### config.mk
export PLATFORM = asap7
export DESIGN_NAME = eeprom_boot_loader
export DESIGN_NICKNAME = d
export VERILOG_FILES = /design/src/rtl/eeprom_boot_loader.sv
export SDC_FILE = /design/constraint.sdc
export NUM_CORES = 1
export LEC_CHECK = 0
export BUFFER_PORTS_ARGS = -buffer_cell BUFx4_ASAP7_75t_R
export CAP_MARGIN = 20
export CORE_ASPECT_RATIO = 1.2
export CORE_UTILIZATION = 64
export CORNER = WC
export DETAILED_ROUTE_END_ITERATION = 10
export PLACE_DENSITY_LB_ADDON = 0.2
export RECOVER_POWER = 100
export SYNTH_ARGS = -nofsm -noshare
export SYNTH_HDL_FRONTEND = slang
export SYNTH_SLANG_ARGS = --single-unit
### constraint.sdc
# times in ps, capacitances in fF
create_clock -name clk_i -period 1380 [get_ports clk_i]
set_clock_uncertainty 10 [all_clocks]
set_input_delay 207 -clock clk_i [delete_from_list [all_inputs] [get_ports clk_i]]
set_output_delay 207 -clock clk_i [all_outputs]
set_load 1 [all_outputs]
### src/rtl/eeprom_boot_loader.sv
// -----------------------------------------------------------------------------
// eeprom_boot_loader
//
// Boot-image loader sitting directly upstream of the cva6 core. It takes the
// byte stream coming out of the I2C EEPROM reader and parses the image:
//   4-byte little-endian length N (in 32-bit words),
//   4*N payload bytes (little-endian per word),
//   1 checksum byte C, where sum(payload bytes) + C == 0 (mod 256).
// Each packed payload word is written into the core's boot RAM. Once the
// image checksum is verified, the core is released by core_fetch_en_o.
//
// Ports
//   clk_i            clock
//   rst_i            asynchronous, active-high reset
//   start_i          pulse: begin a load (honoured only in IDLE/ERROR)
//   byte_valid_i     EEPROM byte stream valid
//   byte_data_i      EEPROM byte
//   byte_ready_o     loader accepts a byte this cycle
//   mem_we_o         boot RAM write request, held until mem_gnt_i
//   mem_addr_o       boot RAM word address (BASE_ADDR + words written)
//   mem_wdata_o      boot RAM write data
//   mem_gnt_i        boot RAM accepted the write this cycle
//   words_loaded_o   number of words written during the current load
//   core_fetch_en_o  core may fetch; sticky until reset
//   done_o           image loaded and verified; sticky until reset
//   error_o          bad length or bad checksum; sticky until next start/reset
// -----------------------------------------------------------------------------
module eeprom_boot_loader #(
  parameter int                    ADDR_WIDTH = 12,
  parameter int                    MAX_WORDS  = 1024,
  parameter logic [ADDR_WIDTH-1:0] BASE_ADDR  = '0
) (
  input  logic                  clk_i,
  input  logic                  rst_i,
  input  logic                  start_i,
  input  logic                  byte_valid_i,
  input  logic [7:0]            byte_data_i,
  output logic                  byte_ready_o,
  output logic                  mem_we_o,
  output logic [ADDR_WIDTH-1:0] mem_addr_o,
  output logic [31:0]           mem_wdata_o,
  input  logic                  mem_gnt_i,
  output logic [ADDR_WIDTH:0]   words_loaded_o,
  output logic                  core_fetch_en_o,
  output logic                  done_o,
  output logic                  error_o
);

  typedef enum logic [2:0] {
    S_IDLE,
    S_HDR,
    S_DATA,
    S_WRITE,
    S_CSUM,
    S_DONE,
    S_ERROR
  } state_e;

  state_e                state_q, state_d;
  logic [1:0]            byte_cnt_q;
  logic [31:0]           len_q;
  logic [31:0]           wdata_q;
  logic [ADDR_WIDTH:0]   word_cnt_q;
  logic [7:0]            sum_q;

  logic                  byte_fire;
  logic                  start_ok;
  logic                  last_byte;
  logic [31:0]           len_full;
  logic [ADDR_WIDTH:0]   word_cnt_inc;
  logic [7:0]            sum_final;

  assign byte_fire    = byte_valid_i && byte_ready_o;
  assign start_ok     = start_i && (state_q == S_IDLE || state_q == S_ERROR);
  assign last_byte    = (byte_cnt_q == 2'd3);
  // Length as it will be once the current (4th) header byte lands in [31:24].
  assign len_full     = {byte_data_i, len_q[23:0]};
  assign word_cnt_inc = word_cnt_q + 1'b1;
  assign sum_final    = sum_q + byte_data_i;

  // ---------------------------------------------------------------------------
  // State register
  // ---------------------------------------------------------------------------
  // NOTE: sequential state uses non-blocking assignments so every flop samples
  // pre-edge values regardless of process evaluation order.
  always_ff @(posedge clk_i or posedge rst_i) begin
    if (rst_i) state_q <= S_IDLE;
    else       state_q <= state_d;
  end

  // ---------------------------------------------------------------------------
  // Next-state logic
  // ---------------------------------------------------------------------------
  // NOTE: state_d is defaulted first so no path through the case leaves it
  // unassigned, which would otherwise infer a latch.
  always_comb begin
    state_d = state_q;
    unique case (state_q)
      S_IDLE: if (start_ok) state_d = S_HDR;
      S_HDR: begin
        if (byte_fire && last_byte) begin
          if (len_full == 32'd0 || len_full > 32'(MAX_WORDS)) state_d = S_ERROR;
          else                                               state_d = S_DATA;
        end
      end
      S_DATA:  if (byte_fire && last_byte) state_d = S_WRITE;
      S_WRITE: begin
        if (mem_gnt_i) begin
          if (32'(word_cnt_inc) == len_q) state_d = S_CSUM;
          else                            state_d = S_DATA;
        end
      end
      S_CSUM: begin
        if (byte_fire) state_d = (sum_final == 8'h00) ? S_DONE : S_ERROR;
      end
      S_DONE:  state_d = S_DONE;
      S_ERROR: if (start_ok) state_d = S_HDR;
      default: state_d = S_IDLE;
    endcase
  end

  // ---------------------------------------------------------------------------
  // Outputs: pure decodes of registered state/datapath, so they change only
  // on a clock edge or on the asynchronous reset.
  // ---------------------------------------------------------------------------
  always_comb begin
    byte_ready_o    = 1'b0;
    mem_we_o        = 1'b0;
    mem_addr_o      = '0;
    mem_wdata_o     = '0;
    done_o          = 1'b0;
    core_fetch_en_o = 1'b0;
    error_o         = 1'b0;
    unique case (state_q)
      S_HDR, S_DATA, S_CSUM: byte_ready_o = 1'b1;
      S_WRITE: begin
        mem_we_o    = 1'b1;
        // Address wraps naturally at ADDR_WIDTH bits.
        mem_addr_o  = BASE_ADDR + word_cnt_q[ADDR_WIDTH-1:0];
        mem_wdata_o = wdata_q;
      end
      S_DONE: begin
        done_o          = 1'b1;
        core_fetch_en_o = 1'b1;
      end
      S_ERROR: error_o = 1'b1;
      default: ;
    endcase
  end

  assign words_loaded_o = word_cnt_q;

  // ---------------------------------------------------------------------------
  // Datapath: byte counter, length/word pack registers, word counter, sum.
  // ---------------------------------------------------------------------------
  always_ff @(posedge clk_i or posedge rst_i) begin
    if (rst_i) begin
      byte_cnt_q <= '0;
      len_q      <= '0;
      wdata_q    <= '0;
      word_cnt_q <= '0;
      sum_q      <= '0;
    end else if (start_ok) begin
      // Fresh load or retry: earlier RAM contents are left alone, but all
      // bookkeeping restarts from zero.
      byte_cnt_q <= '0;
      len_q      <= '0;
      wdata_q    <= '0;
      word_cnt_q <= '0;
      sum_q      <= '0;
    end else begin
      if (byte_fire && state_q == S_HDR) begin
        len_q[{byte_cnt_q, 3'b000} +: 8] <= byte_data_i;
        byte_cnt_q                       <= byte_cnt_q + 2'd1;
      end
      if (byte_fire && state_q == S_DATA) begin
        wdata_q[{byte_cnt_q, 3'b000} +: 8] <= byte_data_i;
        sum_q                              <= sum_q + byte_data_i;
        byte_cnt_q                         <= byte_cnt_q + 2'd1;
      end
      if (state_q == S_WRITE && mem_gnt_i) begin
        word_cnt_q <= word_cnt_inc;
      end
    end
  end

endmodule

## Word-level counts from Yosys, hierarchy flattened

Cells that the tools add are included.

- Flip-flop bits (word level): 90
- Bits of input ports: 13
- Word-level logic and storage cells: 72

- Add/subtract/negate cells: 4
- Order comparisons: 1
- Equal/unequal tests: 13
- Shift operators: 2
- Mux-type cells: 28
- Reduce and logical (&&, ||, !) cells: 18

Operators with widths:

| kind | number |
|---|---|
| two-way mux 32 bit | 5 |
| bitwise mux 32 bit | 2 |
| equality test 13 x 32 -> 1 bit | 1 |
| greater-than comparator 32 x 11 -> 1 bit (second input constant) | 1 |
| logical NOT 32 bit | 1 |
| variable shift 8 x 7 -> 32 bit (first input constant) | 1 |
| indexed part select 8 x 7 -> 32 bit | 1 |
| two-way mux 13 bit | 2 |
| two-way mux 3 bit | 7 |
| one-hot mux 3 bit (6 select lines) | 1 |
| two-way mux 8 bit | 2 |
| adder 13 x 1 -> 13 bit (second input constant) | 1 |
| two-way mux 12 bit | 1 |
| equality test 3 bit (second input constant) | 3 |
| adder 8 bit | 1 |
| logical NOT 8 bit | 1 |
| two-way mux 2 bit | 4 |
| inequality test 2 bit (second input constant) | 4 |
| negator 5 -> 7 bit | 1 |
| equality test 3 x 2 -> 1 bit (second input constant) | 2 |
| logical AND 1 bit | 6 |
| nonzero test 2 bit | 3 |
| AND reduction 5 bit | 1 |
| two-way mux 1 bit | 4 |
| other kinds (9) | 10 |

## Logic depth before layout (Yosys ltp)

Gate-level depths: netlist (run 1).

- Word-level depth: 8
- Mapped depth: 10

## Least setup slack after synthesis (run 1)

Ideal clock, no wire load.

- Path type: input to register
- Start: input byte_data_i[2]
- End: register state_q[0]
- Library setup time: 38.5 ps
- Data arrival time: 627.0 ps
- Slack: 704.4 ps
- Cell stages on the path: 8
- Path buffers: 1
- Cell sequence: BUFx3 > INVx1 > OA21x2 > AO221x1 > OA211x2 > OR4x2 > OR5x1 > AOI221x1

- Longest elaborated chain between the ends: 5

RTL lines:

| element | RTL line | text |
|---|---|---|
| from (decl) | 37 | `input logic [7:0] byte_data_i,` |
| adder 8 bit | 79 | `assign sum_final = sum_q + byte_data_i;` |
| logical NOT 8 bit | 114 | `if (byte_fire) state_d = (sum_final == 8'h00) ? S_DONE : S_ERROR;` |
| two-way mux 2 bit | 114 |  |
| two-way mux 3 bit | 114 |  |
| one-hot mux 3 bit (6 select lines) | 98 | `unique case (state_q)` |
| to (signal assigned) | 88 | `else state_q <= state_d;` |
| to (decl) | 59 | `state_e state_q, state_d;` |

Every way passes these cells. The select of a mux whose other input is x is not followed.
A chain may end at the register's enable or synchronous reset.

## Worst setup path in the final report (run 1)

- Start: register state_q[2]
- End: output mem_wdata_o[24]

- Longest elaborated chain between the ends: 2

RTL lines:

| element | RTL line | text |
|---|---|---|
| equality test 3 x 2 -> 1 bit | 134 | `unique case (state_q)` |
| two-way mux 32 bit | 134 |  |
| to (decl) | 41 | `output logic [31:0] mem_wdata_o,` |

Every way passes these cells.

==> results of run 1 <==
## layout make-up
| class | instances | area, µm² |
|---|---|---|
| multi-input cells | 351 | 39.2 |
| flip-flops and latches | 90 | 34.1 |
| fillers | 608 | 28.4 |
| repair buffers | 77 | 7.77 |
| tie cells | 90 | 3.94 |
| well taps | 88 | 2.57 |
| inverters | 53 | 2.35 |
| clock buffers | 11 | 1.17 |
| clock inverters | 5 | 0.467 |
## logic make-up after synthesis
kind of cell | after synthesis | synth area share [%]
simple gates | 185 | 21.5
compound gates | 132 | 21.4
buf+inv | 91 | 7.04
flops | 90 | 43.2
xor+xnor | 29 | 5.93
fa+ha+maj | 5 | 0.924
other cells | 1 | 0.0554
## critical path: stages, from the launching register on
cell and delay, ps:
DFFASRHQNx1 127, INVx1 63, OR3x1 45, BUFx2 119, NOR2x1 48, BUFx4 53
## layer usage
layer,part of all wire (%),global-route usage (%),vias to the layer above
M5,2.1,2.23,0
M1,-,-,2026
M6,0,0,0
M4,12,2.45,53
M3,55,26.8,513
M7,0,0,-
M2,31,26.6,3197
## state kept, by name, summed over array words and instances, names as in the netlist
name,cells
state_q,3
wdata_q,32
sum_q,8
byte_cnt_q,2
len_q,32
words_loaded_o,13
## through the flow
| stage | total power, mW | setup WS, ps | util [%] | hold WS, ps | instance area [µm²] |
|---|---|---|---|---|---|
| after CTS | 0.303 | 602 | 76.4 | 73.7 | 91.6 |
| after floorplan | 0.233 | 704 | - | 68.8 | 82.8 |
| final | 0.304 | 595 | 76.3 | 74.4 | 91.6 |
| after detailed placement | 0.269 | 664 | 75.0 | 73.5 | 90.0 |
| after global placement | 0.266 | 670 | 75.0 | 71.7 | 90.0 |
| after global routing | 0.314 | 577 | 76.3 | 75.3 | 91.6 |
## worst paths after layout
path                                                    start                       endpoint  cells after the start  slack (ps)
worst max-delay path                   state_q[2]$_DFFE_PP0P_                mem_wdata_o[24]                      5         595
worst min-delay path                    len_q[16]$_DFFE_PP0P_          len_q[16]$_DFFE_PP0P_                      1          74
worst max register to register  words_loaded_o[0]$_DFFE_PP0P_         state_q[2]$_DFFE_PP0P_                      7         700
worst min register to register          len_q[16]$_DFFE_PP0P_          len_q[16]$_DFFE_PP0P_                      1          74
max in group asynchronous                               rst_i          len_q[12]$_DFFE_PP0P_                      3         670
min in group asynchronous                               rst_i  words_loaded_o[6]$_DFFE_PP0P_                      2         342
## synthesized netlist by cell type (3+ instances only)
cell type     n
BUFx6f        4
OR4x1         4
DFFASRHQNx1  90
AO22x1        9
OAI22x1      49
NAND2x1      19
INVx1        51
OR4x2         4
AO221x1       5
OR5x1         3
OR3x1        32
NOR2x1       59
AND4x1        8
OAI21x1      18
AND2x2       15
BUFx2        30
AOI21x1       4
AND3x1       22
AO21x1       22
OA211x2       4
OA21x2       10
XOR2x2        6
XNOR2x2      21
MAJx2         4
OR2x2        11
## layout by cell type, fill, tap and decap left out, drive strengths merged, types with 2 or more instances in the layout
cell       instances
DFFASRHQN         90
TIEHI             90
BUF               88
NOR2              59
INV               58
OAI22             49
OR3               33
AO21              23
XNOR2             23
AND3              22
NAND2             19
OAI21             18
AND2              15
OR2               11
OA21              10
AO22               9
AND4               8
OR4                8
XOR2               6
AO221              6
OR5                5
MAJ                4
OA211              4
AOI21              4
AOI221             2
NOR3               2
AOI22              2
AND5               2
AO32               2
## power breakdown
group	internal [mW]	switching [mW]
registers	0.0861	0.0303
logic	0.0835	0.0685
clock network	0.0133	0.0216
==> metrics.yaml, run 1 <==
cts_resized: 0
rows: 44
grt-ovfl-total: 0
portBuffers: 74
core_area_um2: 120
path_clk_slew_ps: 44
hold_viol: 0
grt_pass1_wl_um: 2660
total_leakage_power_nw: 982
gp_congestion: 0.585
die_area_um2: 172
post_layout_nonfiller_instances: 765
synthFlopType: "DFFASRHQNx1"
wl_m4_um: 199
vias: 5789
synth.cell_area_um2: 78.9
cts_buffer_depth: 2
ys_seq_area_share_pct: 43.2
min_period_ps: 785
cellPowerDensity_mw_per_mm2: 3320
totalWireLength_um: 1680
die_h_um: 14.2
crit_arrival_ps: 568
hp-class: "reg2reg"
setup_violations: 0
worst_pin_slew_ps: 821
cp.required_ps: 1163
ys_ff_latch: 90
drt_first_iter_violations: 202
die_x_um: 12.1
period_share_pct: 56.9
critPathKind: "reg2out"
hpwl_um: 1250
yosys-top-cells-area: "DFFASRHQNx1 (43%), OAI22x1 (9.1%), NOR2x1 (6.5%)"
dpl.cell_count: 749
outcome: "finished with violations"
drc_errors: 0
setup_tns_ps: 0
insertion_delay_ps: 95
endpoint_kind: "output pin"
root_buffer: "BUFx4"
drtAntennaViolNets: 0
cts_tree: "done"
via_per_inst: 7.57
synth.largest_area_cell: "DFFASRHQNx1"
clock-sinks: 90
wl_m3_um: 918
drive_gt1_share_pct: 26.0
postSynthAreaPerCell_um2: 0.148
fin_nets: 686
grt_max_degree: 63
wl_per_cell_um: 2.20
postSynthCellCount: 533
diodes: 0
grt_pass1_vias: 5223
violations: "capacitance limit, slew limit"
initial_core_util_pct: 65.8
async_reset_ff_share_pct: 100
drt-m2-wl_um: 529
postCtsHoldBufs: 0
track_usage_pct: 12.0
slew_violations: 63
ir_drop_uv: 1650
startpoint_type: "register"
first_pass_iters: 4
fmax_mhz: 1270
synth_top_area_share_pct: 43.2
grt_setup_unrepaired: "false"
drv_cap: 1
numCtsBuffers: 9
area_growth_pct: 16.0
cts_max_level: 3
ios: 75
synth_cell_types: 45
ys_warn_count: 1
path_max_fanout: 29
relSlewSlack_pct: -157
postCtsSetupBuffers: 0
Note: power is estimated with default switching activity, not from simulation.
==> inputs of run 2 (changes only) <==
Settings changed: CORE_UTILIZATION 64 to 53.
Clock period 1380 ps to 720 ps, I/O delays scaled along.
==> run 2 against run 1 <==
  * Worst hold slack got worse by 32 ps
  * The flow still finishes with violations (capacitance limit, slew limit)
  * Worst setup slack got worse by 540 ps
  * Cell count increased by 3.0%
  * Largest cell class unchanged
  * Critical endpoint is now mem_wdata_o[16]
  * Cell area increased by 2.2%
  * Largest power group unchanged
  * Sequential share of layout area decreased by 0.81 points
  * Clock power increased by 100%
  * Sequential cell count unchanged
  * Global-route usage decreased by 1.6 points
  * Register-to-register slack got worse by 630 ps
==> metrics.yaml, run 2 (same netlist as run 1, synthesis figures left out) <==
outcome: "finished with violations"
violations: "capacitance limit, slew limit"
rows: 49  # +11%
grt_setup_unrepaired: "false"
path_clk_slew_ps: 48  # +4 ps
place_area_um2: 91.3  # +1.4%
numCtsBuffers: 9  # unchanged
diodes: 0  # unchanged
power_frac_seq_pct: 36.6  # -1.7 points
hp-class: "in2reg"
cp_num_buf_inv: 3  # unchanged
path_max_fanout: 24  # -17%
p_int_mw: 0.351  # +92%
drt_first_iter_violations: 137  # -32%
drc_errors: 0  # unchanged
drive_gt1_share_pct: 27.4  # +1.4 points
min_from: "byte_data_i[6]"
cts_max_level: 3  # unchanged
root_buffer: "BUFx4"
min_period_ps: 664
wl_per_cell_um: 2.17  # -1.2%
track_usage_pct: 10.4  # -1.6 points
die_area_um2: 202  # +17%
cts_buffer_depth: 2  # unchanged
core_area_um2: 146  # +22%
total_leakage_power_nw: 1000  # +1.9%
setup_violations: 0  # unchanged
gp_congestion: 0.584  # about the same
ir_drop_uv: 4310  # +160%
worst_pin_slew_ps: 814  # -7.49 ps
setup_tns_ps: 0  # unchanged
grt_pass1_vias: 5214  # -0.17%
r2r_end: "state_q[2]$_DFFE_PP0P_"
wl_m3_um: 930  # +1.3%
fmax_mhz: 1510
endpoint_kind: "output pin"
startpoint_type: "register"
worstHoldPathCells: 2  # +1
via_per_inst: 7.28  # -3.8%
critPathKind: "reg2out"
cp.required_ps: 602  # -561 ps
first_pass_iters: 3  # -1
final_area_um2: 93.6  # +2.2%
startpoint: "state_q[2]$_DFFE_PP0P_"
vias: 5735  # -0.93%
grt-ovfl-total: 0  # unchanged
hpwl_um: 1270  # +1.7%
total_power_mw: 0.587  # +93%
die_h_um: 15.4  # +8.5%
crit-reg2reg-launch: "words_loaded_o[3]$_DFFE_PP0P_"
area_growth_pct: 18.6
ios: 75  # unchanged
initial_core_util_pct: 53.9  # -12 points
post_layout_nonfiller_instances: 788  # +3.0%
dpl.cell_count: 772  # +3.1%
hold-path-endpoint: "len_q[6]$_DFFE_PP0P_"
crit_arrival_ps: 546  # -22 ps
cp_slowest_stage_delay_ps: 130  # +3 ps
cp_slowest_cell: "DFFASRHQNx1"
grt_pass1_wl_um: 2710  # +1.7%
reg2regPathDepth: 7  # unchanged
r2r_slack_ps: 71  # -629 ps
wl_m4_um: 145  # -27%
power_frac_clock_pct: 12.2  # +0.7 points
switchingPower_mw: 0.235  # +96%
cellPowerDensity_mw_per_mm2: 6280  # +89%
drt-m2-wl_um: 591  # +12%
insertion_delay_ps: 99  # +4 ps
slew_violations: 62  # -1.6%
die_x_um: 13.1  # +8.3%
hold_viol: 0  # unchanged
totalWireLength_um: 1710  # +1.8%
drtAntennaViolNets: 0  # unchanged
period_share_pct: 92.2
postCtsSetupBuffers: 0  # unchanged
path_delay_family: "buffers and inverters"
netSwitchingFraction_pct: 40.1  # +0.52 points
path_depth: 5  # unchanged
cp_cell_sequence: "INVx1, OR3x1, BUFx3, NOR2x1, BUFx4"
p_comb_share_pct: 51.2  # +1.0 points
relSlewSlack_pct: -154  # +2.3 points
cts_tree: "done"
final_cell_mix: "DFFASRHQNx1 (90), TIEHIx1 (90), BUFx4 (83)"
grt_max_degree: 62  # -1.6%
clock-sinks: 90  # unchanged
portBuffers: 74  # unchanged
drv_cap: 1  # unchanged
fin_nets: 699  # +1.9%
## run 2: cell count changes in the layout (fill, tap and decap cells not counted), sizes merged
| cell | previous run | this run |
|---|---|---|
| BUF | 88 | 99 |
| CKINVDC | 0 | 3 |
| INV | 58 | 57 |
## run 2: stage by stage
stage	utilization [%]	setup slack (ps)	hold WS, ps
after floorplan	-	138	68.8
after global placement	62.3	103	72.5
after detailed placement	62.3	94.1	72.9
after CTS	63.9	25.9	41.0
after global routing	63.9	39.2	37.0
final	63.9	56.4	42.5
## run 2: worst max path at each step
stage and endpoint:
2_1_floorplan state_q[1]$_DFFE_PP0P_, 3_3_place_gp state_q[2]$_DFFE_PP0P_, 3_5_place_dp state_q[2]$_DFFE_PP0P_, 4_1_cts mem_wdata_o[16], 5_1_grt mem_wdata_o[16], 6_report mem_wdata_o[16]
## run 2: repair_timing
action                     in CTS  in global routing
setup endpoints to repair       0                  1
hold buffers                    0                  0
resized for setup               0                  1
## run 2: layer usage
metal / share of wire (%) / global-route usage (%)
M2: 35 / 22.4
M3: 54 / 23.1
M4: 8.5 / 2.01
M5: 2.7 / 2.96
M6: 0 / 0
M7: 0 / 0
## run 2: final cells by class
class                           count  area [µm²]
Clock buffer                        9       0.919
Clock inverter                      7        1.47
Fill cell                         757        52.9
Inverter                           53        2.35
Multi-Input combinational cell    351        39.2
Sequential cell                    90        34.1
Tap cell                           98        2.86
Tie cell                           90        3.94
Timing Repair Buffer               90        8.75
## run 2: power groups by stage
stage	Sequential (mW)	Combinational, mW	Clock (mW)
floorplan	0.206	0.241	0
finish	0.215	0.301	0.0715
global route	0.219	0.314	0.0755
CTS	0.215	0.301	0.0720
global placement	0.217	0.296	0
detailed placement	0.218	0.299	0
==> inputs of run 3 (changes only) <==
Settings changed: ABC_AREA from default to 1, CORE_UTILIZATION 53 to 54.
==> run 3 against run 2 <==
  * The run still ends with capacitance limit, slew limit unresolved
  * Sequential cell count stayed put
  * Cell count is 8.2% higher
  * Fmax is 4.1% lower
  * Via count is 0.71% higher
  * Clock-buffer cell count is 2 higher
  * Area after synthesis is 6.1% higher
  * Cell area is 2.0% higher
  * Critical path depth is 1 higher
  * Utilization is 1.2 points lower
==> metrics.yaml, run 3 <==
worstHoldPathCells: 2  # unchanged
top_layer: "M5"
cp_slowest_stage_delay_ps: 144  # +14 ps
violations: "capacitance limit, slew limit"
gp_congestion: 0.557  # -4.8%
postSynthCellCount: 618  # +16%
cts_buffer_depth: 2  # unchanged
clock-sinks: 90  # unchanged
drc_errors: 0  # unchanged
drive_gt1_share_pct: 18.3  # -9.1 points
grt_pass1_wl_um: 2650  # -2.2%
cp_slowest_cell: "DFFASRHQNx1"
wl_m4_um: 142  # -2.1%
hold-path-endpoint: "words_loaded_o[5]$_DFFE_PP0P_"
outcome: "finished with violations"
synth.largest_area_cell: "DFFASRHQNx1"
synth_top_area_share_pct: 40.8  # -2.5 points
setup_violations: 0  # unchanged
crit_top_cell: "BUFx4"
r2r_slack_ps: 52  # -19 ps
wl_per_cell_um: 1.94  # -11%
cp.required_ps: 602  # about the same
ys_warn_count: 1  # unchanged
wl_m3_um: 876  # -5.8%
numCtsBuffers: 9  # unchanged
path_depth: 6  # +1
fin_nets: 762  # +9.0%
cp_cell_sequence: "INVx3, AND3x1, INVx2, BUFx4, NOR2x1, BUFx4"
portBuffers: 74  # unchanged
drt_first_iter_violations: 184  # +34%
total_leakage_power_nw: 1060  # +5.5%
cp_num_buf_inv: 4  # +1
critPathKind: "reg2out"
cellPowerDensity_mw_per_mm2: 5870  # -6.5%
yosys-top-cells-area: "DFFASRHQNx1 (41%), NOR2x1 (13%), AO21x1 (7.9%)"
ys_seq_area_share_pct: 40.8  # -2.5 points
area_growth_pct: 14.1
first_pass_iters: 3  # unchanged
slew_violations: 73  # +18%
period_share_pct: 96.1  # +3.9 points
total_power_mw: 0.560  # -4.6%
r2r_end: "byte_cnt_q[0]$_DFFE_PP0P_"
relSlewSlack_pct: -199  # -44 points
initial_core_util_pct: 54.9  # +1.1 points
drv_cap: 1  # unchanged
crit_arrival_ps: 574  # +28 ps
worst_pin_slew_ps: 955  # +142 ps
via_per_inst: 6.77  # -7.0%
track_usage_pct: 9.80  # -0.64 points
path_delay_family: "buffers and inverters"
min_from: "mem_gnt_i"
postCtsHoldBufs: 0  # unchanged
grt_max_degree: 73  # +18%
hp-class: "in2reg"
crit-reg2reg-launch: "state_q[2]$_DFFE_PP0P_"
fmax_mhz: 1450  # -4.1%
grt_pass1_vias: 5372  # +3.0%
core_area_um2: 152  # +4.0%
synth_most_common_cell: "NOR2x1"
postCtsSetupBuffers: 0  # unchanged
drt-m2-wl_um: 583  # -1.4%
setup_tns_ps: 0  # unchanged
grt_setup_unrepaired: "false"
synth.cell_area_um2: 83.7  # +6.1%
diodes: 0  # unchanged
vias: 5776  # +0.71%
final_common_cell: "NOR2x1"
totalWireLength_um: 1660  # -3.3%
startpoint_type: "register"
die_x_um: 13.4  # +1.7%
synth_cell_types: 38  # -16%
hpwl_um: 1220  # -3.8%
synthFlopType: "DFFASRHQNx1"
postSynthAreaPerCell_um2: 0.135  # -8.5%
drtAntennaViolNets: 0  # unchanged
ys_ff_latch: 90  # unchanged
path_max_fanout: 27  # +13%
die_h_um: 15.6  # +1.8%
path_clk_slew_ps: 44  # -4 ps
final_cell_mix: "NOR2x1 (129), DFFASRHQNx1 (90), TIEHIx1 (90)"
synth_common_cells: "NOR2x1 (128), DFFASRHQNx1 (90), AO21x1 (76), AND3x1 (55), INVx1 (54)"
ir_drop_uv: 3380  # -21%
ios: 75  # unchanged
async_reset_ff_share_pct: 100  # unchanged
reg2regPathDepth: 9  # +2
fill_cells: 849  # +12%
root_buffer: "BUFx4"
cts_tree: "done"
endpoint_kind: "output pin"
holdWs_ps: 57.6  # +15.1 ps
insertion_delay_ps: 97  # -2 ps
cts_max_level: 3  # unchanged
die_area_um2: 209  # +3.5%
grt-ovfl-total: 0  # unchanged
hold_viol: 0  # unchanged
min_period_ps: 692  # +28.4 ps
rows: 50  # +2.0%
==> run 3: area by class of cell <==
type / count / area (µm²) / area share (%)
Multi-Input combinational cell: 417 / 42.0 / 44.0
Sequential cell: 90 / 34.1 / 35.7
Timing Repair Buffer: 77 / 7.80 / 8.17
Tie cell: 90 / 3.94 / 4.12
Tap cell: 100 / 2.92 / 3.05
Inverter: 63 / 2.84 / 2.98
Clock buffer: 11 / 1.20 / 1.25
Clock inverter: 5 / 0.642 / 0.672
==> run 3: layer usage <==
layer | GRT usage [%] | vias to the layer above
M7 | 0 | -
M6 | 0 | 0
M5 | 2.99 | 0
M4 | 2.02 | 50
M3 | 21.1 | 384
M2 | 21.6 | 3167
M1 | - | 2175
==> run 3: report_power, final <==
group          total, mW  switching [mW]  internal (mW)
sequential         0.190          0.0411          0.149
combinational      0.303           0.172          0.131
clock             0.0673          0.0411         0.0262
==> run 3: worst max-delay path by stage <==
stage | from | end | slack (ps)
detailed placement | state_q[1]$_DFFE_PP0P_ | byte_cnt_q[0]$_DFFE_PP0P_ | 116
global route | state_q[0]$_DFFE_PP0P_ | mem_wdata_o[29] | 3
finish | state_q[0]$_DFFE_PP0P_ | mem_wdata_o[29] | 28
floorplan | rst_i | byte_cnt_q[0]$_DFFE_PP0P_ | 183
global placement | state_q[2]$_DFFE_PP0P_ | byte_cnt_q[0]$_DFFE_PP0P_ | 130
CTS | state_q[0]$_DFFE_PP0P_ | mem_wdata_o[7] | 15
==> run 3: repair_timing <==
item,in CTS,in global routing
resized for setup,0,1
endpoints found under the hold margin,0,0
setup endpoints to repair,0,21
==> run 3: metrics by stage <==
step                      setup WS [ps]  std cells  utilization, %  cell area (µm²)
final                              28.1        853            62.7             95.5
after global routing               3.27        853            62.7             95.5
after CTS                          15.3        853            62.9             95.8
after detailed placement            116        837            61.7             94.0
after global placement              130        837            61.7             94.0
after floorplan                     183        707               -             87.6
==> run 3: cell families after synthesis <==
kind of cell             count (synthesis)  share of synthesized area (%)
buffers and inverters                  110                           8.74
adder cells (fa/ha/maj)                  3                          0.557
flip-flops                              90                           40.8
AO/OA/AOI/OAI                          133                           16.3
other                                    1                         0.0523
XOR/XNOR                                24                           4.65
AND/OR/NAND/NOR                        257                           28.9
